This design was run with modified .lib files in place of the original ASAP7 PDK's. Gate delays, capacitances and power were changed (see the excerpt below), so these are not the results of the original ASAP7. The PDK's .lef, .gds and wire RC files are unchanged.

===== config.mk =====
export PLATFORM = asap7
export DESIGN_NAME = console_uart_rx
export DESIGN_NICKNAME = d
export VERILOG_FILES = /design/src/rtl/console_uart_pkg.sv /design/src/rtl/console_sync2.sv /design/src/rtl/console_uart_rx.sv
export SDC_FILE = /design/constraint.sdc
export NUM_CORES = 1
export LEC_CHECK = 0
export BC_NLDM_LIB_FILES = /design/modified/asap7sc7p5t_AO_RVT_FF_nldm_211120.lib /design/modified/asap7sc7p5t_INVBUF_RVT_FF_nldm_220122.lib /design/modified/asap7sc7p5t_OA_RVT_FF_nldm_211120.lib /design/modified/asap7sc7p5t_SIMPLE_RVT_FF_nldm_211120.lib /design/modified/asap7sc7p5t_SEQ_RVT_FF_nldm_220123.lib
export BUFFER_PORTS_ARGS = -buffer_cell BUFx4_ASAP7_75t_R
export CORE_ASPECT_RATIO = 0.8
export CORE_MARGIN = 3
export CORE_UTILIZATION = 39
export CORNER = BC
export DETAILED_ROUTE_END_ITERATION = 8
export SLEW_MARGIN = 10
export SYNTH_ARGS = -nofsm -noshare
export SYNTH_HDL_FRONTEND = slang
export SYNTH_HIERARCHICAL = 1
export SYNTH_MINIMUM_KEEP_SIZE = 0
export SYNTH_SLANG_ARGS = --single-unit
export TNS_END_PERCENT = 50

===== constraint.sdc =====
# times in ps, capacitances in fF
create_clock -name clk -period 300 [get_ports clk]
set_input_delay 30 -clock clk [delete_from_list [all_inputs] [get_ports clk]]
set_output_delay 30 -clock clk [all_outputs]
set_load 0.5 [all_outputs]

===== src/rtl/console_uart_pkg.sv =====
// Shared definitions for the serial console: FSM states, frame constants
// and a width helper used by both the receiver and the transmitter.
package console_uart_pkg;

    // Receiver FSM states, 3-bit encoding.
    typedef enum logic [2:0] {
        ST_IDLE      = 3'd0,
        ST_START     = 3'd1,
        ST_DATA      = 3'd2,
        ST_STOP      = 3'd3,
        ST_WAIT_IDLE = 3'd4
    } rx_state_e;

    // 8N1 frame line levels.
    localparam logic LINE_IDLE = 1'b1;
    localparam logic START_BIT = 1'b0;
    localparam logic STOP_BIT  = 1'b1;

    // Number of bits needed to count 0..v-1 (minimum 1).
    function automatic int clog2(input int v);
        int r;
        r = 0;
        while ((1 << r) < v) r++;
        return (r < 1) ? 1 : r;
    endfunction

endpackage


===== src/rtl/console_sync2.sv =====
// Two-flop synchroniser for a single asynchronous input bit.
module console_sync2 #(
    parameter logic RESET_VAL = 1'b1
) (
    input  logic clk,
    input  logic rst_n,
    input  logic d_i,
    output logic q_o
);

    logic meta_q;
    logic sync_q;

    // Shift the asynchronous input through two flops to settle metastability.
    // NOTE: sequential state uses non-blocking assignments so every flop
    // samples the pre-edge value of its neighbour.
    always_ff @(posedge clk or negedge rst_n) begin
        if (!rst_n) begin
            meta_q <= RESET_VAL;
            sync_q <= RESET_VAL;
        end else begin
            meta_q <= d_i;
            sync_q <= meta_q;
        end
    end

    assign q_o = sync_q;

endmodule


===== src/rtl/console_uart_rx.sv =====
// Console serial receiver: deserialises an 8N1-style line into bytes and
// hands them over through a one-deep valid/ready holding register.
module console_uart_rx
    import console_uart_pkg::*;
#(
    parameter int CLKS_PER_BIT = 16,
    parameter int DATA_BITS    = 8
) (
    input  logic                 clk,
    input  logic                 rst_n,
    input  logic                 rx_i,
    output logic [DATA_BITS-1:0] data_o,
    output logic                 valid_o,
    input  logic                 ready_i,
    output logic                 frame_err_o,
    output logic                 overrun_o,
    output logic                 busy_o
);

    localparam int CNT_W = clog2(CLKS_PER_BIT);
    localparam int IDX_W = clog2(DATA_BITS);
    localparam logic [CNT_W-1:0] CNT_HALF = CNT_W'(CLKS_PER_BIT / 2 - 1);
    localparam logic [CNT_W-1:0] CNT_FULL = CNT_W'(CLKS_PER_BIT - 1);
    localparam logic [IDX_W-1:0] IDX_LAST = IDX_W'(DATA_BITS - 1);

    logic                 rxs;
    rx_state_e            state_q, state_d;
    logic [CNT_W-1:0]     cnt_q, cnt_d;
    logic [IDX_W-1:0]     idx_q, idx_d;
    logic [DATA_BITS-1:0] shift_q, shift_d;
    logic [DATA_BITS-1:0] data_q, data_d;
    logic                 valid_q, valid_d;
    logic                 ferr_q, ferr_d;
    logic                 ovr_q, ovr_d;
    logic                 deliver;

    console_sync2 #(.RESET_VAL(LINE_IDLE)) u_sync (
        .clk   (clk),
        .rst_n (rst_n),
        .d_i   (rx_i),
        .q_o   (rxs)
    );

    // Frame FSM next state, bit timing and the holding-register update.
    // NOTE: every signal gets its default first, so no path leaves one
    // unassigned and no latch is inferred.
    always_comb begin
        state_d = state_q;
        cnt_d   = cnt_q;
        idx_d   = idx_q;
        shift_d = shift_q;
        deliver = 1'b0;
        ferr_d  = 1'b0;

        unique case (state_q)
            ST_IDLE: begin
                if (rxs == START_BIT) begin
                    state_d = ST_START;
                    cnt_d   = CNT_HALF;
                end
            end
            ST_START: begin
                if (cnt_q != '0) begin
                    cnt_d = cnt_q - 1'b1;
                end else if (rxs == START_BIT) begin
                    state_d = ST_DATA;
                    cnt_d   = CNT_FULL;
                    idx_d   = '0;
                end else begin
                    state_d = ST_IDLE;      // glitch shorter than half a bit
                end
            end
            ST_DATA: begin
                if (cnt_q != '0) begin
                    cnt_d = cnt_q - 1'b1;
                end else begin
                    shift_d[idx_q] = rxs;
                    cnt_d          = CNT_FULL;
                    if (idx_q == IDX_LAST) state_d = ST_STOP;
                    else                   idx_d   = idx_q + 1'b1;
                end
            end
            ST_STOP: begin
                if (cnt_q != '0) begin
                    cnt_d = cnt_q - 1'b1;
                end else if (rxs == STOP_BIT) begin
                    deliver = 1'b1;
                    state_d = ST_IDLE;      // re-arm at mid stop bit
                end else begin
                    ferr_d  = 1'b1;
                    state_d = ST_WAIT_IDLE;
                end
            end
            ST_WAIT_IDLE: begin
                if (rxs == LINE_IDLE) state_d = ST_IDLE;
            end
            default: state_d = ST_IDLE;
        endcase

        data_d  = data_q;
        valid_d = valid_q;
        ovr_d   = 1'b0;
        if (deliver) begin
            if (!valid_q || ready_i) begin
                data_d  = shift_q;
                valid_d = 1'b1;
            end else begin
                ovr_d = 1'b1;               // old byte kept, new one dropped
            end
        end else if (valid_q && ready_i) begin
            valid_d = 1'b0;
        end
    end

    // State, timing, shift and holding registers.
    always_ff @(posedge clk or negedge rst_n) begin
        if (!rst_n) begin
            state_q <= ST_IDLE;
            cnt_q   <= '0;
            idx_q   <= '0;
            shift_q <= '0;
            data_q  <= '0;
            valid_q <= 1'b0;
            ferr_q  <= 1'b0;
            ovr_q   <= 1'b0;
        end else begin
            state_q <= state_d;
            cnt_q   <= cnt_d;
            idx_q   <= idx_d;
            shift_q <= shift_d;
            data_q  <= data_d;
            valid_q <= valid_d;
            ferr_q  <= ferr_d;
            ovr_q   <= ovr_d;
        end
    end

    assign data_o      = data_q;
    assign valid_o     = valid_q;
    assign frame_err_o = ferr_q;
    assign overrun_o   = ovr_q;
    assign busy_o      = (state_q != ST_IDLE);

endmodule


===== asap7_excerpts/config.mk =====
# Some lines of asap7/config.mk
# A value set with ?= is a default, which the design's own settings replace.
export DONT_USE_CELLS          = *x1p*_ASAP7* *xp*_ASAP7*
export DONT_USE_CELLS          += SDF* ICG*
export PLACE_DENSITY ?= 0.60
export MIN_ROUTING_LAYER       ?= M2
export MIN_CLK_ROUTING_LAYER   ?= M4
export MAX_ROUTING_LAYER       ?= M7

===== asap7_excerpts/tech.lef =====
# Some lines of asap7/lef/asap7_tech_1x_201209.lef
LAYER M1
  TYPE ROUTING ;
  DIRECTION VERTICAL ;
  PITCH 0.036 ;
  WIDTH 0.018 ;
END M1
LAYER M2
  TYPE ROUTING ;
  DIRECTION HORIZONTAL ;
  WIDTH 0.018 ;
  PITCH 0.045 0.036 ;
END M2
LAYER M3
  TYPE ROUTING ;
  DIRECTION VERTICAL ;
  PITCH 0.036 ;
  WIDTH 0.018 ;
END M3
LAYER M4
  TYPE ROUTING ;
  DIRECTION HORIZONTAL ;
  PITCH 0.048 ;
  WIDTH 0.024 ;
END M4
LAYER M5
  TYPE ROUTING ;
  DIRECTION VERTICAL ;
  PITCH 0.048 ;
  WIDTH 0.024 ;
END M5
LAYER M6
  TYPE ROUTING ;
  DIRECTION HORIZONTAL ;
  PITCH 0.064 ;
  WIDTH 0.032 ;
END M6
LAYER M7
  TYPE ROUTING ;
  DIRECTION VERTICAL ;
  PITCH 0.064 ;
  WIDTH 0.032 ;
  TYPE ROUTING ;
  DIRECTION VERTICAL ;
END M7
# Some lines of asap7/lef/asap7sc7p5t_28_R_1x_220121a.lef
SITE asap7sc7p5t
  CLASS CORE ;
  SIZE 0.054 BY 0.270 ;
END asap7sc7p5t

===== asap7_excerpts/setRC.tcl =====
# Some lines of asap7/setRC.tcl
# kohm/um and fF/um, for estimates until the routed wires are extracted.
set_layer_rc -layer M2 -resistance 4.62311E-02 -capacitance 1.84542E-01
set_layer_rc -layer M3 -resistance 3.63251E-02 -capacitance 1.53955E-01
set_layer_rc -layer M4 -resistance 2.03083E-02 -capacitance 1.89434E-01
set_layer_rc -layer M5 -resistance 1.93005E-02 -capacitance 1.71593E-01
set_layer_rc -layer M6 -resistance 1.18619E-02 -capacitance 1.76146E-01
set_layer_rc -layer M7 -resistance 1.25311E-02 -capacitance 1.47030E-01
set_wire_rc -signal -resistance 3.23151E-02 -capacitance 1.73323E-01
set_wire_rc -clock -resistance 5.13971E-02 -capacitance 1.44549E-01

===== asap7_excerpts/modified/cells.lib =====
/* Modified .lib (not the original ASAP7 values) */
/* An excerpt, not the whole library; the values are the modified ones that the flow read. It holds,
   for a selection of cell families, the type with the most instances after synthesis (run 1). It
   also covers part of the worst setup path after layout (run 1). Delay tables are given for some
   arcs of that path, cut to the rows and columns near its slews and loads. Further tables are
   examples, with their first few index points only. Units and nominal conditions, the same in each
   file, are given once. Everything else is left out. */
/* /design/modified/asap7sc7p5t_AO_RVT_FF_nldm_211120.lib (modified) */
library (asap7sc7p5t_AO_RVT_FF_nldm_211120) {
  delay_model : table_lookup;
  capacitive_load_unit (1,ff);
  leakage_power_unit : "1pW";
  time_unit : "1ps";
  voltage_unit : "1V";
  nom_voltage : 0.77;
  lu_table_template (delay_template_7x7_x1) {
    variable_1 : input_net_transition;
    variable_2 : total_output_net_capacitance;
  }
  power_lut_template (power_template_7x7_x1) {
    variable_1 : input_transition_time;
    variable_2 : total_output_net_capacitance;
  }
  cell (AOI21x1_ASAP7_75t_R) {
    area : 0.11664;
    leakage_power () {
      value : 58.9786;
    }
    pin (Y) {
      direction : output;
      function : "(!A1 * !B) + (!A2 * !B)";
      timing () {
        related_pin : "A1";
        timing_sense : negative_unate;
        timing_type : combinational;
        cell_rise (delay_template_7x7_x1) {
          index_1 ("5, 10, 20");
          index_2 ("0.36, 0.72, 1.44");
          values ( \
            "6.44559, 7.56472, 9.69705", \
            "7.46102, 8.70515, 10.8744", \
            "8.85029, 10.2828, 12.8404" \
          );
        }
      }
      internal_power () {
        related_pin : "B";
        when : "(!A1 * !A2)";
        rise_power (power_template_7x7_x1) {
          index_1 ("5, 10, 20");
          index_2 ("0.36, 0.72");
          values ( \
            "0.578144, 0.586656", \
            "0.568415, 0.573137", \
            "0.575971, 0.57766" \
          );
        }
      }
    }
    pin (A1) {
      direction : input;
      capacitance : 1.30178;
      rise_capacitance : 1.28444;
      fall_capacitance : 1.30178;
    }
    pin (A2) {
      direction : input;
      capacitance : 1.14426;
      rise_capacitance : 1.14328;
      fall_capacitance : 1.14426;
    }
    pin (B) {
      direction : input;
      capacitance : 1.3037;
      rise_capacitance : 1.3037;
      fall_capacitance : 1.30109;
    }
  }
}
/* /design/modified/asap7sc7p5t_INVBUF_RVT_FF_nldm_220122.lib (modified) */
library (asap7sc7p5t_INVBUF_RVT_FF_nldm_211120) {
  lu_table_template (delay_template_7x7_x1) {
    variable_1 : input_net_transition;
    variable_2 : total_output_net_capacitance;
  }
  cell (BUFx2_ASAP7_75t_R) {
    area : 0.0729;
    leakage_power () {
      value : 59.1454;
    }
    pin (Y) {
      direction : output;
      function : "A";
    }
    pin (A) {
      direction : input;
      capacitance : 0.721303;
      rise_capacitance : 0.721303;
      fall_capacitance : 0.720883;
    }
  }
  cell (BUFx3_ASAP7_75t_R) {
    area : 0.08748;
    pin (Y) {
      direction : output;
      function : "A";
      timing () {
        related_pin : "A";
        timing_sense : positive_unate;
        timing_type : combinational;
        cell_fall (delay_template_7x7_x1) {
          index_1 ("40, 80");
          index_2 ("1.44, 2.88");
          values ( \
            "39.0516, 42.2122", \
            "50.8104, 54.2333" \
          );
        }
      }
    }
    pin (A) {
      direction : input;
      capacitance : 0.866891;
      rise_capacitance : 0.866708;
      fall_capacitance : 0.866891;
    }
  }
  cell (INVx1_ASAP7_75t_R) {
    area : 0.04374;
    leakage_power () {
      value : 22.179;
    }
    pin (Y) {
      direction : output;
      function : "!A";
      timing () {
        related_pin : "A";
        timing_sense : negative_unate;
        timing_type : combinational;
        cell_rise (delay_template_7x7_x1) {
          index_1 ("5, 10");
          index_2 ("0.72, 1.44, 2.88");
          values ( \
            "5.50842, 7.60293, 11.7043", \
            "7.07598, 9.38648, 13.4694" \
          );
        }
      }
    }
    pin (A) {
      direction : input;
      capacitance : 0.752088;
      rise_capacitance : 0.752046;
      fall_capacitance : 0.752088;
    }
  }
}
/* /design/modified/asap7sc7p5t_OA_RVT_FF_nldm_211120.lib (modified) */
library (asap7sc7p5t_OA_RVT_FF_nldm_211120) {
  lu_table_template (delay_template_7x7_x1) {
    variable_1 : input_net_transition;
    variable_2 : total_output_net_capacitance;
  }
  cell (OA211x2_ASAP7_75t_R) {
    area : 0.11664;
    leakage_power () {
      value : 56.0337;
    }
    pin (Y) {
      direction : output;
      function : "(A1 * B * C) + (A2 * B * C)";
      timing () {
        related_pin : "A1";
        timing_sense : positive_unate;
        timing_type : combinational;
        cell_rise (delay_template_7x7_x1) {
          index_1 ("5, 10");
          index_2 ("1.44, 2.88, 5.76");
          values ( \
            "25.1667, 28.9166, 35.1099", \
            "27.0123, 30.6378, 36.8609" \
          );
        }
      }
    }
    pin (A1) {
      direction : input;
      capacitance : 0.535754;
      rise_capacitance : 0.531273;
      fall_capacitance : 0.535754;
    }
    pin (A2) {
      direction : input;
      capacitance : 0.564715;
      rise_capacitance : 0.564366;
      fall_capacitance : 0.564715;
    }
    pin (B) {
      direction : input;
      capacitance : 0.432647;
      rise_capacitance : 0.432647;
      fall_capacitance : 0.425988;
    }
    pin (C) {
      direction : input;
      capacitance : 0.442788;
      rise_capacitance : 0.442788;
      fall_capacitance : 0.434751;
    }
  }
}
/* /design/modified/asap7sc7p5t_SIMPLE_RVT_FF_nldm_211120.lib (modified) */
library (asap7sc7p5t_SIMPLE_RVT_FF_nldm_250407) {
  lu_table_template (delay_template_7x7) {
    variable_1 : input_net_transition;
    variable_2 : total_output_net_capacitance;
  }
  power_lut_template (power_template_7x7) {
    variable_1 : input_transition_time;
    variable_2 : total_output_net_capacitance;
  }
  cell (AND2x4_ASAP7_75t_R) {
    area : 0.1458;
    pin (Y) {
      direction : output;
      function : "(A * B)";
      timing () {
        related_pin : "A";
        timing_sense : positive_unate;
        timing_type : combinational;
        cell_fall (delay_template_7x7) {
          index_1 ("10, 20");
          index_2 ("2.88, 5.76");
          values ( \
            "26.1915, 29.8513", \
            "31.6089, 35.2657" \
          );
        }
      }
    }
    pin (A) {
      direction : input;
      capacitance : 1.30882;
      rise_capacitance : 1.30882;
      fall_capacitance : 1.28259;
    }
    pin (B) {
      direction : input;
      capacitance : 1.26127;
      rise_capacitance : 1.25903;
      fall_capacitance : 1.26127;
    }
  }
  cell (AND3x1_ASAP7_75t_R) {
    area : 0.08748;
    cell_leakage_power : 53.5203;
    leakage_power () {
      value : 53.5203;
    }
    pin (Y) {
      direction : output;
      function : "(A * B * C)";
      internal_power () {
        related_pin : "C";
        rise_power (power_template_7x7) {
          index_1 ("5, 10");
          index_2 ("0.72, 1.44, 2.88");
          values ( \
            "0.470762, 0.483547, 0.498974", \
            "0.456881, 0.469528, 0.485003" \
          );
        }
      }
    }
    pin (A) {
      direction : input;
      capacitance : 0.757854;
      rise_capacitance : 0.75681;
      fall_capacitance : 0.757854;
    }
    pin (B) {
      direction : input;
      capacitance : 0.710439;
      rise_capacitance : 0.710439;
      fall_capacitance : 0.69748;
    }
    pin (C) {
      direction : input;
      capacitance : 0.748684;
      rise_capacitance : 0.748684;
      fall_capacitance : 0.734834;
    }
  }
  cell (NAND2x1_ASAP7_75t_R) {
    area : 0.08748;
    cell_leakage_power : 42.3532;
    leakage_power () {
      value : 42.3532;
    }
    pin (Y) {
      direction : output;
      function : "(!A) + (!B)";
    }
    pin (A) {
      direction : input;
      capacitance : 1.38109;
      rise_capacitance : 1.38109;
      fall_capacitance : 1.338;
    }
    pin (B) {
      direction : input;
      capacitance : 1.3831;
      rise_capacitance : 1.38104;
      fall_capacitance : 1.3831;
    }
  }
  cell (NAND2x2_ASAP7_75t_R) {
    area : 0.1458;
    pin (Y) {
      direction : output;
      function : "(!A) + (!B)";
      timing () {
        related_pin : "B";
        timing_sense : negative_unate;
        timing_type : combinational;
        cell_rise (delay_template_7x7) {
          index_1 ("10, 20, 40");
          index_2 ("1.44, 2.88, 5.76");
          values ( \
            "12.0429, 15.2637, 21.3583", \
            "15.4589, 19.7065, 26.4754", \
            "20.4755, 25.9966, 34.8814" \
          );
        }
      }
    }
    pin (A) {
      direction : input;
      capacitance : 2.68684;
      rise_capacitance : 2.68684;
      fall_capacitance : 2.60632;
    }
    pin (B) {
      direction : input;
      capacitance : 2.84385;
      rise_capacitance : 2.83898;
      fall_capacitance : 2.84385;
    }
  }
  cell (NOR2x1_ASAP7_75t_R) {
    area : 0.08748;
    cell_leakage_power : 24.7714;
    leakage_power () {
      value : 24.7714;
    }
    pin (Y) {
      direction : output;
      function : "(!A * !B)";
      timing () {
        related_pin : "A";
        timing_sense : negative_unate;
        timing_type : combinational;
        cell_rise (delay_template_7x7) {
          index_1 ("5, 10");
          index_2 ("0.72, 1.44");
          values ( \
            "9.12969, 11.6715", \
            "10.7696, 13.3926" \
          );
        }
      }
    }
    pin (A) {
      direction : input;
      capacitance : 1.06765;
      rise_capacitance : 1.0317;
      fall_capacitance : 1.06765;
    }
    pin (B) {
      direction : input;
      capacitance : 1.08211;
      rise_capacitance : 1.08211;
      fall_capacitance : 1.08019;
    }
  }
  cell (OR2x2_ASAP7_75t_R) {
    area : 0.08748;
    cell_leakage_power : 54.4675;
    leakage_power () {
      value : 54.4675;
    }
    pin (Y) {
      direction : output;
      function : "(A) + (B)";
      timing () {
        related_pin : "A";
        timing_sense : positive_unate;
        timing_type : combinational;
        cell_rise (delay_template_7x7) {
          index_1 ("5, 10");
          index_2 ("1.44, 2.88");
          values ( \
            "22.8539, 26.6224", \
            "25.351, 29.1098" \
          );
        }
      }
    }
    pin (A) {
      direction : input;
      capacitance : 0.637272;
      rise_capacitance : 0.623277;
      fall_capacitance : 0.637272;
    }
    pin (B) {
      direction : input;
      capacitance : 0.634967;
      rise_capacitance : 0.634967;
      fall_capacitance : 0.634333;
    }
  }
  cell (TIEHIx1_ASAP7_75t_R) {
    area : 0.04374;
    cell_leakage_power : 0.397829;
    leakage_power () {
      value : 0.397829;
    }
    pin (H) {
      direction : output;
      function : "1";
    }
  }
}
/* /design/modified/asap7sc7p5t_SEQ_RVT_FF_nldm_220123.lib (modified) */
library (asap7sc7p5t_SEQ_RVT_FF_nldm_220123) {
  lu_table_template (delay_template_7x7) {
    variable_1 : input_net_transition;
    variable_2 : total_output_net_capacitance;
  }
  power_lut_template (passive_power_template_7x1) {
    variable_1 : input_transition_time;
  }
  cell (DFFASRHQNx1_ASAP7_75t_R) {
    area : 0.37908;
    leakage_power () {
      value : 141.097;
    }
    pin (QN) {
      direction : output;
      function : "IQN";
      timing () {
        related_pin : "CLK";
        timing_sense : non_unate;
        timing_type : rising_edge;
        cell_fall (delay_template_7x7) {
          index_1 ("40, 80");
          index_2 ("0.72, 1.44, 2.88, 5.76");
          values ( \
            "69.7607, 75.8271, 85.6169, 100.557", \
            "78.3058, 84.3648, 94.1602, 109.093" \
          );
        }
      }
    }
    pin (CLK) {
      direction : input;
      capacitance : 0.568562;
      rise_capacitance : 0.568562;
      fall_capacitance : 0.568343;
      internal_power () {
        when : "(!D * !RESETN * !SETN * !QN)";
        rise_power (passive_power_template_7x1) {
          index_1 ("5, 10");
          values ( \
            "0.36126, 0.356033" \
          );
        }
      }
    }
    pin (D) {
      direction : input;
      capacitance : 0.704475;
      rise_capacitance : 0.704475;
      fall_capacitance : 0.701177;
    }
    pin (RESETN) {
      direction : input;
      capacitance : 0.907287;
      rise_capacitance : 0.907287;
      fall_capacitance : 0.904342;
    }
    pin (SETN) {
      direction : input;
      capacitance : 1.31584;
      rise_capacitance : 1.31318;
      fall_capacitance : 1.31584;
    }
    ff (IQN,IQNN) {
      clear : "!SETN";
      clocked_on : "CLK";
      next_state : "!D";
      preset : "!RESETN";
    }
  }
}

(results with the modified .lib)
# == After elaboration in Yosys (flattened, before gate mapping) ==
# Index checks and enable logic that the tools add are counted.
# W data, S select, Z words.
# op_classes
magnitude_cmp,2
n_bitwise,1
reduce_logical,16
n_eq_ne,16
mux,34
add_sub_neg,2
# op_table
operator,count
$mux W3,11
$mux W4,5
$ne A2 B2 Y1 const B,8
$pmux W4 S4,1
$pmux W3 S5,1
$mux W1,12
$bwmux W8,1
$reduce_bool A4 Y1,2
$eq A3 B2 Y1 const B,2
$eq A3 B3 Y1 const B,2
$pmux W3 S2,1
$reduce_and A2 Y1,3
$reduce_and A6 Y1,1
$reduce_and A5 Y1,1
$lt A3 B4 Y1 const B,1
$ne A2 B1 Y1 const B,2
$reduce_and A4 Y1,1
$reduce_bool A2 Y1,2
$sub A4 B1 Y4 const B,1
$add A3 B1 Y3 const B,1
$demux W1 S3,1
$eq A3 B1 Y1 const B,1
$ge A3 B1 Y1 const B,1
$logic_not A3 Y1,1
other kinds (7),8
# word_totals
inputBits,4
regBits,31
output_inout_bits,12

# == Longest topological paths before layout ==
# Gate-level depths: netlist (run 1).
# logic_depth
word_depth,5
mapped_depth,6
mapped_depth_nobuf,5

# == Hierarchy ==
# The synthesis (run 1) kept the hierarchy.
# modules_own_cells
module,cells_each,area_per_inst_um2,instances
console_uart_rx,164,23.066,1
console_sync2,5,0.919,1

# == Worst setup path before layout (run 1) ==
# OpenSTA, ideal clock, no wires.
# synth_timing
path_type,reg2reg
from,reg cnt_q[3]
to,reg shift_q[3]
arrival_ps,304.2
required_time_ps,276.9
path_stages_with_launch,7
setup_time_ps,23.1
n_path_buf,2
setup_slack_ps,-27.3
path_cell_list,DFFASRHQNx1 > AND4x2 > BUFx6f > AND4x1 > BUFx6f > AND3x1 > OR2x2
# synth_between
elab_chain_cells,3
# synth_lines
item,line,source
start: declaration,console_uart_rx.sv:28,"logic [CNT_W-1:0] cnt_q, cnt_d;"
start signal: assignment,console_uart_rx.sv:128,cnt_q <= cnt_d;
$reduce_bool A4 Y1,console_uart_rx.sv:74,if (cnt_q != '0) begin
$not A1 Y1 (no line),-,
$reduce_and A2 Y1 (no line),-,
end signal: assignment,console_uart_rx.sv:130,shift_q <= shift_d;
end: declaration,console_uart_rx.sv:30,"logic [DATA_BITS-1:0] shift_q, shift_d;"
# Every way passes these cells.
# A chain may end at the register's enable or synchronous reset.

# == Worst setup path in the final report (run 1) ==
# layout_timing
from,reg state_q[0]
to,out busy_o
# layout_between
elab_chain_cells,1
# layout_lines
item,line,source
start: declaration,console_uart_rx.sv:27,"rx_state_e state_q, state_d;"
start signal: assignment,console_uart_rx.sv:127,state_q <= state_d;
$reduce_bool A3 Y1,console_uart_rx.sv:142,assign busy_o = (state_q != ST_IDLE);
end: declaration,console_uart_rx.sv:17,output logic busy_o
# Every way passes these cells.

# == Cells and area after synthesis (run 1), for the excerpt's cell types ==
# synth_cells_by_type
lib_cell,count,total_area_um2
DFFASRHQNx1,31,11.751
INVx1,25,1.094
AND3x1,16,1.400
AOI21x1,13,1.516
OR2x2,9,0.787
OA211x2,7,0.816
NAND2x1,7,0.612
BUFx2,5,0.364
NOR2x1,4,0.350
TIEHIx1,2,0.087
types not in the excerpt (15),50,5.205
all cells,169,23.984

# == Cell delays on the worst setup path of the routed design (run 1) ==
# Loads are pin plus wire capacitance. Wire resistance can move a delay away from a plain table lookup.
# layout_path_start
path_type,reg2out
launch_clock_arrival_ps,77.0
# layout_arcs
lib_cell,pins,edges,input_wire_delay_ps,input_transition_ps,fanout,output_load_fF,arc_delay_ps,t_out_ps
DFFASRHQNx1,CLK->QN,rise->fall,0.0,46.4,3,2.62,85.1,162.1
BUFx3,A->Y,fall->fall,0.3,40.2,2,2.41,41.2,203.6
AND2x4,A->Y,fall->fall,0.1,15.7,2,4.04,30.6,234.3
NAND2x2,B->Y,fall->rise,0.4,14.6,1,1.70,14.3,249.0
BUFx6f,A->Y,rise->rise,0.1,21.9,1,0.78,26.1,275.3
# layout_capture
arrival_ps,275.4
required_time_ps,270.0
setup_slack_ps,-5.4

(results with the modified .lib)
==> results of run 1 <==
[state kept, by name, indices dropped and copies added, names as in the netlist]
| register | count |
|---|---|
| u_sync/meta_q | 1 |
| u_sync/q_o | 1 |
| valid_o | 1 |
| cnt_q | 4 |
| state_q | 3 |
| frame_err_o | 1 |
| data_o | 8 |
| overrun_o | 1 |
| shift_q | 8 |
| idx_q | 3 |
[cells by family (layout without fill, tap and decap cells)]
kind of cell / after synthesis / count (layout) / synth area share, %
other: 2 / 31 / 0.365
AND/OR/NAND/NOR: 62 / 62 / 24.1
buffers and inverters: 35 / 77 / 8.39
AO/OA/AOI/OAI: 39 / 39 / 18.2
flip-flops: 31 / 31 / 49.0
[stage by stage]
step / setup slack [ps] / instances / hold WS [ps] / power, uW / TNS (ps)
final: -5.38 / 290 / 15.3 / 744 / -5.90
after global routing: -15.8 / 290 / 12.3 / 769 / -24.5
after CTS: -8.87 / 287 / 1.60 / 744 / -9.97
after detailed placement: 12.7 / 270 / 45.1 / 579 / 0
after global placement: 17.6 / 270 / 45.0 / 574 / 0
after floorplan: -25.9 / 198 / -9.98 / 481 / -255
[worst reg2reg max path, stage delays in order, from the launching register on]
cell	delay (ps)
DFFASRHQNx1	81
AND4x2	63
AND5x2	61
BUFx6f	37
AO21x1	17
OA21x2	21
[Yosys cell counts (all sizes together)]
library cell	instances	area [um^2]
OA21	4	0.408
DFFASRHQN	31	11.8
AO221	1	0.146
NAND2	7	0.612
BUF	8	0.802
TIEHI	2	0.0875
AND2	11	0.962
NOR2	4	0.350
OAI21	2	0.233
AOI211	1	0.175
AND4	5	0.525
OR2	9	0.787
AO21	8	0.700
AND3	16	1.40
AO22	1	0.131
INV	27	1.21
AO32	2	0.233
OA211	7	0.816
OR4	4	0.408
AND5	1	0.292
OR3	5	0.437
AOI21	13	1.52
[worst max path at each step]
stage                           from  depth (start not counted)         end
after floorplan             cnt_q[0]                          6  shift_q[3]
after global routing      state_q[0]                          4      busy_o
after detailed placement    cnt_q[2]                          5  shift_q[3]
after CTS                 state_q[0]                          4      busy_o
after global placement      cnt_q[3]                          5  shift_q[6]
final                     state_q[0]                          4      busy_o
[repair_timing]
item                                    4_1_cts  5_1_grt
hold buffers                                  7        1
endpoints found under the setup margin        1        9
pin swaps                                     0        2
gates cloned                                  0        1
setup buffers                                 2        1
endpoints found under the hold margin        34        1
resized for setup                             4        6
[metal layers]
layer  vias up  global-route usage (%)
M7           -                       0
M6           0                       0
M5           0                   0.912
M4          13                    1.23
M3          85                    5.94
M2         985                    7.41
M1         674                       -
[final cells by class]
cell class	count	area share [%]
Sequential cell	31	38.0
Timing Repair Buffer	42	12.7
Inverter	27	3.92
Multi-Input combinational cell	101	33.5
Clock inverter	1	0.236
Tie cell	31	4.39
Clock buffer	7	2.50
Tap cell	50	4.72
[power by group through the flow]
stage	clock network (uW)	logic (uW)	registers, uW
3_5_place_dp	0	346	233
3_3_place_gp	0	342	232
6_report	144	371	229
2_1_floorplan	0	240	240
4_1_cts	146	368	229
5_1_grt	152	385	232
==> impl_metrics.yaml, run 1 <==
route:
  wl_per_cell_um: 1.64
  viasPerCell: 6.06
  drt-initial-drc-count: 34
  m2_length_um: 197
  wl_m3_um: 232
  drc: 0
  ant_nets: 0
  drt_pass1_iterations: 4
  dr_wl_m4_um: 38
  routed_wl_um: 477
  vias: 1757
  dr.max_layer_used: "M5"
synth:
  syn-cell-area_um2: 24.0
  synth_cell_types: 25
  syn-instance-count: 169
  syn_area_per_cell_um2: 0.142
  ys_warn_count: 33
  synth-seq-cells: 31
  ys_seq_area_share_pct: 49.0
global_routing:
  grt_overflow: 0
  grt_max_degree: 30
  grt_pass1_vias: 1656
  groute.usage.overall_pct: 3.19
  grt_pass1_wl_um: 788
pwr:
  swShare_pct: 32.4
  ir_drop_mv: 4.96
  p_int_uw: 503
  power_frac_comb_pct: 49.8
  seqPwrFrac_pct: 30.8
  p_leak_uw: 0.0116
  power.share.clock_pct: 19.4
  power_switching_uw: 241
  powerDensity_nw_per_um2: 24100
timing:
  worstMarginPinSlew_ps: 186
  worst_slack_ps: -5.38
  max_freq_ghz: 3.27
  rsz0062_at_grt: "yes"
  fin_worst_skew_ps: 6.40
  finalHoldViolations: 0
  slew_viol_final: 0
  fin_crit_sh_pct: 102
  max_slew_margin_pct: 41.8
  fin_crit_ps: 305
  setup_violations: 2
finish:
  final_cell_mix: "DFFASRHQNx1, TIEHIx1, INVx1"
  fin_util_pct: 52.6
  final_cell_area_um2: 30.9
  fillers: 303
  register_area_um2: 11.8
  drive_gt1_share_pct: 37.1
  syn2layout_area_growth_pct: 28.8
  n_antenna_cell: 0
  finish.net_count: 243
  multiInputGateArea_um2: 10.3
clocking:
  cts_buffers: 5
  root_buffer: "BUFx2"
  cts_tree: "built"
  clockBufferDepth: 2
  clk_latency_ps: 77
  cts_sinks: 31
  htreeDepth: 2
  path_clk_slew_ps: 46
worst_setup_path:
  path_class: "reg2out"
  worst_path_dominant_cell_family: "flip-flops"
  slowest_stage: "DFFASRHQNx1"
  start_kind: "flip-flop"
  crit_arrival_ps: 275
  path_cells: "BUFx3 -> AND2x4 -> NAND2x2 -> BUFx6f"
  r2r-end: "data_o[4]"
  end_kind: "output port"
  critPathBufInv: 2
  reg2reg_depth: 5
  required_ps: 270
  rrSetupSlack_ps: -0.5
  path_max_fanout: 3
  slowest_delay_ps: 85
  timing.rr.start: "cnt_q[3]"
status:
  status: "complete, but fails checks"
  violations: "negative setup slack"
floorplan:
  dieWidth_um: 14.8
  die-area_um2: 192
  initial_core_util_pct: 40.9
  core_area_um2: 58.7
  ioPinCount: 16
  rows: 25
  die_y_um: 13.0
hold_path:
  holdCritPathClass: "in2reg"
  holdPathStages: 4
  holdCritStartpoint: "ready_i"
  worstHoldEndpoint: "overrun_o"
placed_design:
  dpl_cell_area_um2: 28.8
  io_buffer_count: 15
  dp_hpwl_um: 347
  place_congestion: 0.516
job:
  maxCapViolations: 0
Note: power is estimated with default switching activity, not from simulation.
==> run 2: changes to the inputs <==
--- a/config.mk
+++ b/config.mk
@@ -5,9 +5,10 @@
 export SDC_FILE = /design/constraint.sdc
 export NUM_CORES = 1
 export LEC_CHECK = 0
+export ABC_CLOCK_PERIOD_IN_PS = 300
 export BC_NLDM_LIB_FILES = /design/modified/asap7sc7p5t_AO_RVT_FF_nldm_211120.lib /design/modified/asap7sc7p5t_INVBUF_RVT_FF_nldm_220122.lib /design/modified/asap7sc7p5t_OA_RVT_FF_nldm_211120.lib /design/modified/asap7sc7p5t_SIMPLE_RVT_FF_nldm_211120.lib /design/modified/asap7sc7p5t_SEQ_RVT_FF_nldm_220123.lib
 export BUFFER_PORTS_ARGS = -buffer_cell BUFx4_ASAP7_75t_R
-export CORE_ASPECT_RATIO = 0.8
+export CORE_ASPECT_RATIO = 0.6
 export CORE_MARGIN = 3
 export CORE_UTILIZATION = 39
 export CORNER = BC
(results with the modified .lib)
==> run 2 against run 1 <==
  * Register-to-register slack got worse by 2 ps
  * Worst hold slack got worse by 10 ps
  * The flow still finishes with violations (negative setup slack)
  * Cell count down 2.8%
  * Setup slack improved by 2.6 ps
  * Die area rose by 1.3%
  * Power fell by 0.39%
==> impl_metrics.yaml, run 2 (same netlist as run 1, synthesis figures left out) <==
clocking:
  clockBufferDepth: 2
  cts_sinks: 31
  root_buffer: "BUFx2"
  htreeDepth: 2
  cts_buffers: 5
  path_clk_slew_ps: 41
  cts_tree: "built"
  clk_latency_ps: 77
route:
  drc: 0
  ant_nets: 0
  drt-initial-drc-count: 41
  viasPerCell: 6.38
  m2_length_um: 208
  routed_wl_um: 486
  wl_m3_um: 211
  vias: 1798
  dr.max_layer_used: "M5"
  drt_pass1_iterations: 2
  wl_per_cell_um: 1.72
  dr_wl_m4_um: 56
timing:
  finalHoldViolations: 0
  worst_hold_slack_ps: 5.12
  worst_slack_ps: -2.74
  max_slew_margin_pct: 41.4
  fin_crit_ps: 303
  max_freq_ghz: 3.30
  setup_violations: 2
  worstMarginPinSlew_ps: 187
  slew_viol_final: 0
  fin_tns_setup_ps: -3.87
  fin_worst_skew_ps: 7.01
  fin_crit_sh_pct: 101
  rsz0062_at_grt: "yes"
worst_setup_path:
  slowest_delay_ps: 91
  path_class: "reg2reg"
  path_cells: "BUFx3 -> INVx3 -> AND5x2 -> BUFx6f -> AO21x1 -> OA21x2"
  critPathBufInv: 3
  start_kind: "flip-flop"
  required_ps: 355
  worst_path_dominant_cell_family: "buffers and inverters"
  path_max_fanout: 5
  end_kind: "flip-flop"
  crit_arrival_ps: 358
  reg2reg_depth: 6
  slowest_stage: "DFFASRHQNx1"
  cp.depth: 6
placed_design:
  pre_cts_ws_ps: 2.70
  io_buffer_count: 15
  dpl_cell_area_um2: 28.4
  dp_hpwl_um: 359
  place_congestion: 0.546
status:
  status: "complete, but fails checks"
  violations: "negative setup slack"
pwr:
  p_leak_uw: 0.0115
  powerDensity_nw_per_um2: 24200
  ir_drop_mv: 9.22
floorplan:
  initial_core_util_pct: 41.9
  die-area_um2: 195
  ioPinCount: 16
  core_area_um2: 57.3
  dieWidth_um: 16.1
  die_y_um: 12.1
  rows: 21
finish:
  final_cell_area_um2: 30.6
  n_antenna_cell: 0
  final_cell_mix: "DFFASRHQNx1, TIEHIx1, INVx1"
  syn2layout_area_growth_pct: 27.5
  drive_gt1_share_pct: 37.5
  finish.net_count: 243
job:
  maxCapViolations: 0
global_routing:
  grt_pass1_wl_um: 772
  grt_max_degree: 30
  grt_overflow: 0
  groute.usage.overall_pct: 3.03
  grt_pass1_vias: 1556
hold_path:
  holdCritPathClass: "in2reg"
  holdPathStages: 3
-- run 2: cell count changes in the layout (fill, tap and decap cells not counted), sizes merged --
cell  previous run  this run
BUF             49        50
INV             28        27
-- run 2: where the power goes --
group | leakage [uW] | internal [uW] | switching [uW]
combinational | 0.00855 | 232 | 150
clock | 0.000362 | 69.9 | 58.2
sequential | 0.00256 | 196 | 34.5
-- run 2: path summary, 6_finish.rpt --
check,start,endpoint,slack (ps)
min reg2reg,u_sync/meta_q,u_sync/q_o,51
max in group asynchronous,rst_n,cnt_q[0],161
min in group asynchronous,rst_n,u_sync/q_o,21
max reg2reg,state_q[0],data_o[4],-3
max,state_q[0],data_o[4],-3
min,rx_i,u_sync/meta_q,5
-- run 2: per-stage QoR --
stage / power [uW] / util [%] / instances
after floorplan: 481 / - / 198
after global placement: 575 / 49.6 / 260
after detailed placement: 579 / 49.6 / 260
after CTS: 721 / 52.3 / 277
after global routing: 766 / 53.4 / 282
final: 741 / 53.4 / 282
-- run 2: layout make-up --
| type | instances | area, um^2 |
|---|---|---|
| fill | 304 | 26.7 |
| sequential | 31 | 11.8 |
| multi-input combinational | 101 | 10.3 |
| timing repair buffer | 42 | 3.92 |
| tie | 31 | 1.36 |
| inverter | 27 | 1.24 |
| tap | 42 | 1.22 |
| clock buffer | 8 | 0.744 |
-- run 2: repair_timing --
action	CTS	global route
pin swaps	1	3
setup buffers	3	4
endpoints found under the hold margin	34	0
hold buffers	7	0
setup endpoints to repair	9	10
gates cloned	0	1
gates resized for setup	3	7
-- run 2: tightest hold or removal path, delay by kind of cell --
kind	cells	cell delay, ps
buffers and inverters	3	78
-- run 2: layer usage --
metal | track usage, % | vias up
M1 | - | 674
M2 | 7.64 | 990
M3 | 5.14 | 117
M4 | 1.33 | 17
M5 | 0.711 | 0
M6 | 0 | 0
M7 | 0 | -
==> run 3: changes to the inputs <==
--- a/config.mk
+++ b/config.mk
@@ -8,7 +8,7 @@
 export ABC_CLOCK_PERIOD_IN_PS = 300
 export BC_NLDM_LIB_FILES = /design/modified/asap7sc7p5t_AO_RVT_FF_nldm_211120.lib /design/modified/asap7sc7p5t_INVBUF_RVT_FF_nldm_220122.lib /design/modified/asap7sc7p5t_OA_RVT_FF_nldm_211120.lib /design/modified/asap7sc7p5t_SIMPLE_RVT_FF_nldm_211120.lib /design/modified/asap7sc7p5t_SEQ_RVT_FF_nldm_220123.lib
 export BUFFER_PORTS_ARGS = -buffer_cell BUFx4_ASAP7_75t_R
-export CORE_ASPECT_RATIO = 0.6
+export CORE_ASPECT_RATIO = 0.7
 export CORE_MARGIN = 3
 export CORE_UTILIZATION = 39
 export CORNER = BC
@@ -16,7 +16,5 @@
 export SLEW_MARGIN = 10
 export SYNTH_ARGS = -nofsm -noshare
 export SYNTH_HDL_FRONTEND = slang
-export SYNTH_HIERARCHICAL = 1
-export SYNTH_MINIMUM_KEEP_SIZE = 0
 export SYNTH_SLANG_ARGS = --single-unit
 export TNS_END_PERCENT = 50
(results with the modified .lib)
==> run 3 against run 2 <==
  * The run now ends clean
  * Fmax grew 3.2%
  * Worst hold slack lost 1.1 ps
  * Global-route usage shrank 0.11 points
  * Cell area shrank 1.2%
  * Critical path depth shrank 2
  * Power grew 13%
  * Cell count shrank 3.5%
  * First-iteration DRC count grew 29%
  * Sequential share of layout area grew 0.48 points
  * Via count shrank 7.8%
  * Synthesized cell count shrank 7.1%
  * Clock skew shrank 0.63 ps
  * Critical path type is now reg2out
==> impl_metrics.yaml, run 3 <==
route:
  viasPerCell: 6.10
  wl_m3_um: 195
  ant_nets: 0
  drc: 0
  vias: 1658
  routed_wl_um: 459
  dr_wl_m4_um: 37
  wl_per_cell_um: 1.69
  drt-initial-drc-count: 53
  m2_length_um: 208
  drt_pass1_iterations: 4
finish:
  syn2layout_area_growth_pct: 27.8
  n_antenna_cell: 0
  stdcell_count: 272
  final_cell_mix: "DFFASRHQNx1, TIEHIx1, NAND2x1"
  finish.net_count: 229
  fillers: 289
  drive_gt1_share_pct: 31.9
floorplan:
  rows: 23
  die-area_um2: 191
  core_area_um2: 57.3
  ioPinCount: 16
  die_y_um: 12.5
  initial_core_util_pct: 41.2
  dieWidth_um: 15.3
status:
  status: "complete, no violations"
job:
  maxCapViolations: 0
pwr:
  powerDensity_nw_per_um2: 27800
  p_leak_uw: 0.00994
  ir_drop_mv: 9.08
  p_total_uw: 838
clocking:
  clockBufferDepth: 2
  path_clk_slew_ps: 47
  cts_buffers: 5
  clk_latency_ps: 78
  cts_tree: "built"
  root_buffer: "BUFx2"
  cts_sinks: 31
  htreeDepth: 2
placed_design:
  dp_hpwl_um: 330
  pre_cts_ws_ps: 14.0
  io_buffer_count: 15
  place_congestion: 0.524
  placed_cells: 253
worst_setup_path:
  slowest_stage: "DFFASRHQNx1"
  r2r-end: "state_q[0]"
  reg2reg_depth: 4
  cp.depth: 4
  end_kind: "output port"
  crit_path_end: "busy_o"
  rrSetupSlack_ps: 7
  required_ps: 270
  path_cells: "BUFx3 -> AND3x1 -> INVx1 -> BUFx4f"
  worst_path_dominant_cell_family: "flip-flops"
  start_kind: "flip-flop"
  crit_start: "state_q[2]"
  slowest_delay_ps: 84
  critPathBufInv: 3
  path_class: "reg2out"
  crit_arrival_ps: 263
  path_max_fanout: 2
  timing.rr.start: "cnt_q[1]"
timing:
  slew_viol_final: 0
  fin_worst_skew_ps: 6.39
  setup_violations: 0
  worstMarginPinSlew_ps: 194
  worst_slack_ps: 6.58
  fin_crit_ps: 293
  finalHoldViolations: 0
  max_freq_ghz: 3.41
  fin_tns_setup_ps: 0
  rsz0062_at_grt: "yes"
  worst_hold_slack_ps: 3.99
  max_slew_margin_pct: 39.5
  fin_crit_sh_pct: 97.8
global_routing:
  grt_pass1_wl_um: 712
  grt_overflow: 0
  groute.usage.overall_pct: 2.92
  grt_max_degree: 30
  grt_pass1_vias: 1425
synth:
  ys_seq_area_share_pct: 49.7
  synth_top_area_cell: "DFFASRHQNx1"
  synth-seq-cells: 31
  synth_most_common_cell: "DFFASRHQNx1"
  ys_warn_count: 1
  syn-instance-count: 157
  synth_cell_types: 25
  syn-cell-area_um2: 23.6
  synth-main-ff-cell: "DFFASRHQNx1"
  synth_area_leaders: "DFFASRHQNx1, NAND2x1, AND3x1, AOI21x1, OA21x2"
  netlist_top_cells_count: "DFFASRHQNx1, NAND2x1, INVx1"
  yosys.area.top_type_share_pct: 49.7
  async_flop_share_pct: 100
  syn_area_per_cell_um2: 0.151
hold_path:
  holdCritPathClass: "in2reg"
run 3: per-stage QoR:
step / cell area, um^2 / util [%]
4_1_cts: 29.9 / 52.1
5_1_grt: 30.2 / 52.7
2_1_floorplan: 24.9 / -
6_report: 30.2 / 52.7
3_5_place_dp: 28.2 / 49.2
3_3_place_gp: 28.2 / 49.2
run 3: per-layer routing:
layer	vias to the layer above	global-route usage, %	share of wire, %
M2	919	7.23	45
M5	3	1.03	3.1
M4	14	0.930	8.1
M6	0	0	0.44
M1	635	-	-
M7	-	0	0
M3	87	5.04	42
run 3: where the power goes:
group | switching, uW | leakage [uW] | internal [uW]
combinational | 188 | 0.00697 | 250
sequential | 38.3 | 0.00253 | 217
clock | 63.5 | 0.000440 | 81.4
run 3: cell families (layout without fill, tap and decap cells):
kind of cell | Yosys count | after routing | synth area share [%]
buffers and inverters | 23 | 61 | 5.24
DFF | 31 | 31 | 49.7
other | 1 | 31 | 0.185
AOI/OAI and AO/OA | 36 | 36 | 17.2
and+or+nand+nor | 66 | 67 | 27.6
run 3: worst min path at each step:
stage / start / endpoint / slack [ps] / cells after the start
after floorplan: rst_n / u_sync.meta_q / -10 / 0
after global placement: rx_i / u_sync.meta_q / 45 / 1
after detailed placement: rx_i / u_sync.meta_q / 45 / 1
after CTS: rx_i / u_sync.meta_q / 2 / 3
after global routing: rx_i / u_sync.meta_q / 0.08 / 3
final: rx_i / u_sync.meta_q / 4 / 3
run 3: layout make-up:
type	count	area [um^2]	share of cell area, %
Sequential cell	31	11.8	38.9
Multi-Input combinational cell	103	10.9	36.1
Timing Repair Buffer	35	3.22	10.7
Tie cell	31	1.36	4.49
Tap cell	46	1.34	4.44
Inverter	18	0.787	2.61
Clock buffer	7	0.773	2.56
Clock inverter	1	0.0729	0.241
run 3: worst register-to-register path: cells and delay by family, from the launching register on:
family / cells / stage delay, ps
and+or+nand+nor: 2 / 112
DFF: 1 / 81
buffers and inverters: 1 / 51
AOI/OAI and AO/OA: 1 / 29
run 3: what timing repair did:
item / in CTS / in global routing
gates cloned: 0 / 1
resized for setup: 0 / 3
pin swaps: 0 / 2
hold endpoints to repair: 34 / 0
hold buffers: 7 / 0
endpoints found under the setup margin: 1 / 9
setup buffers: 4 / 0
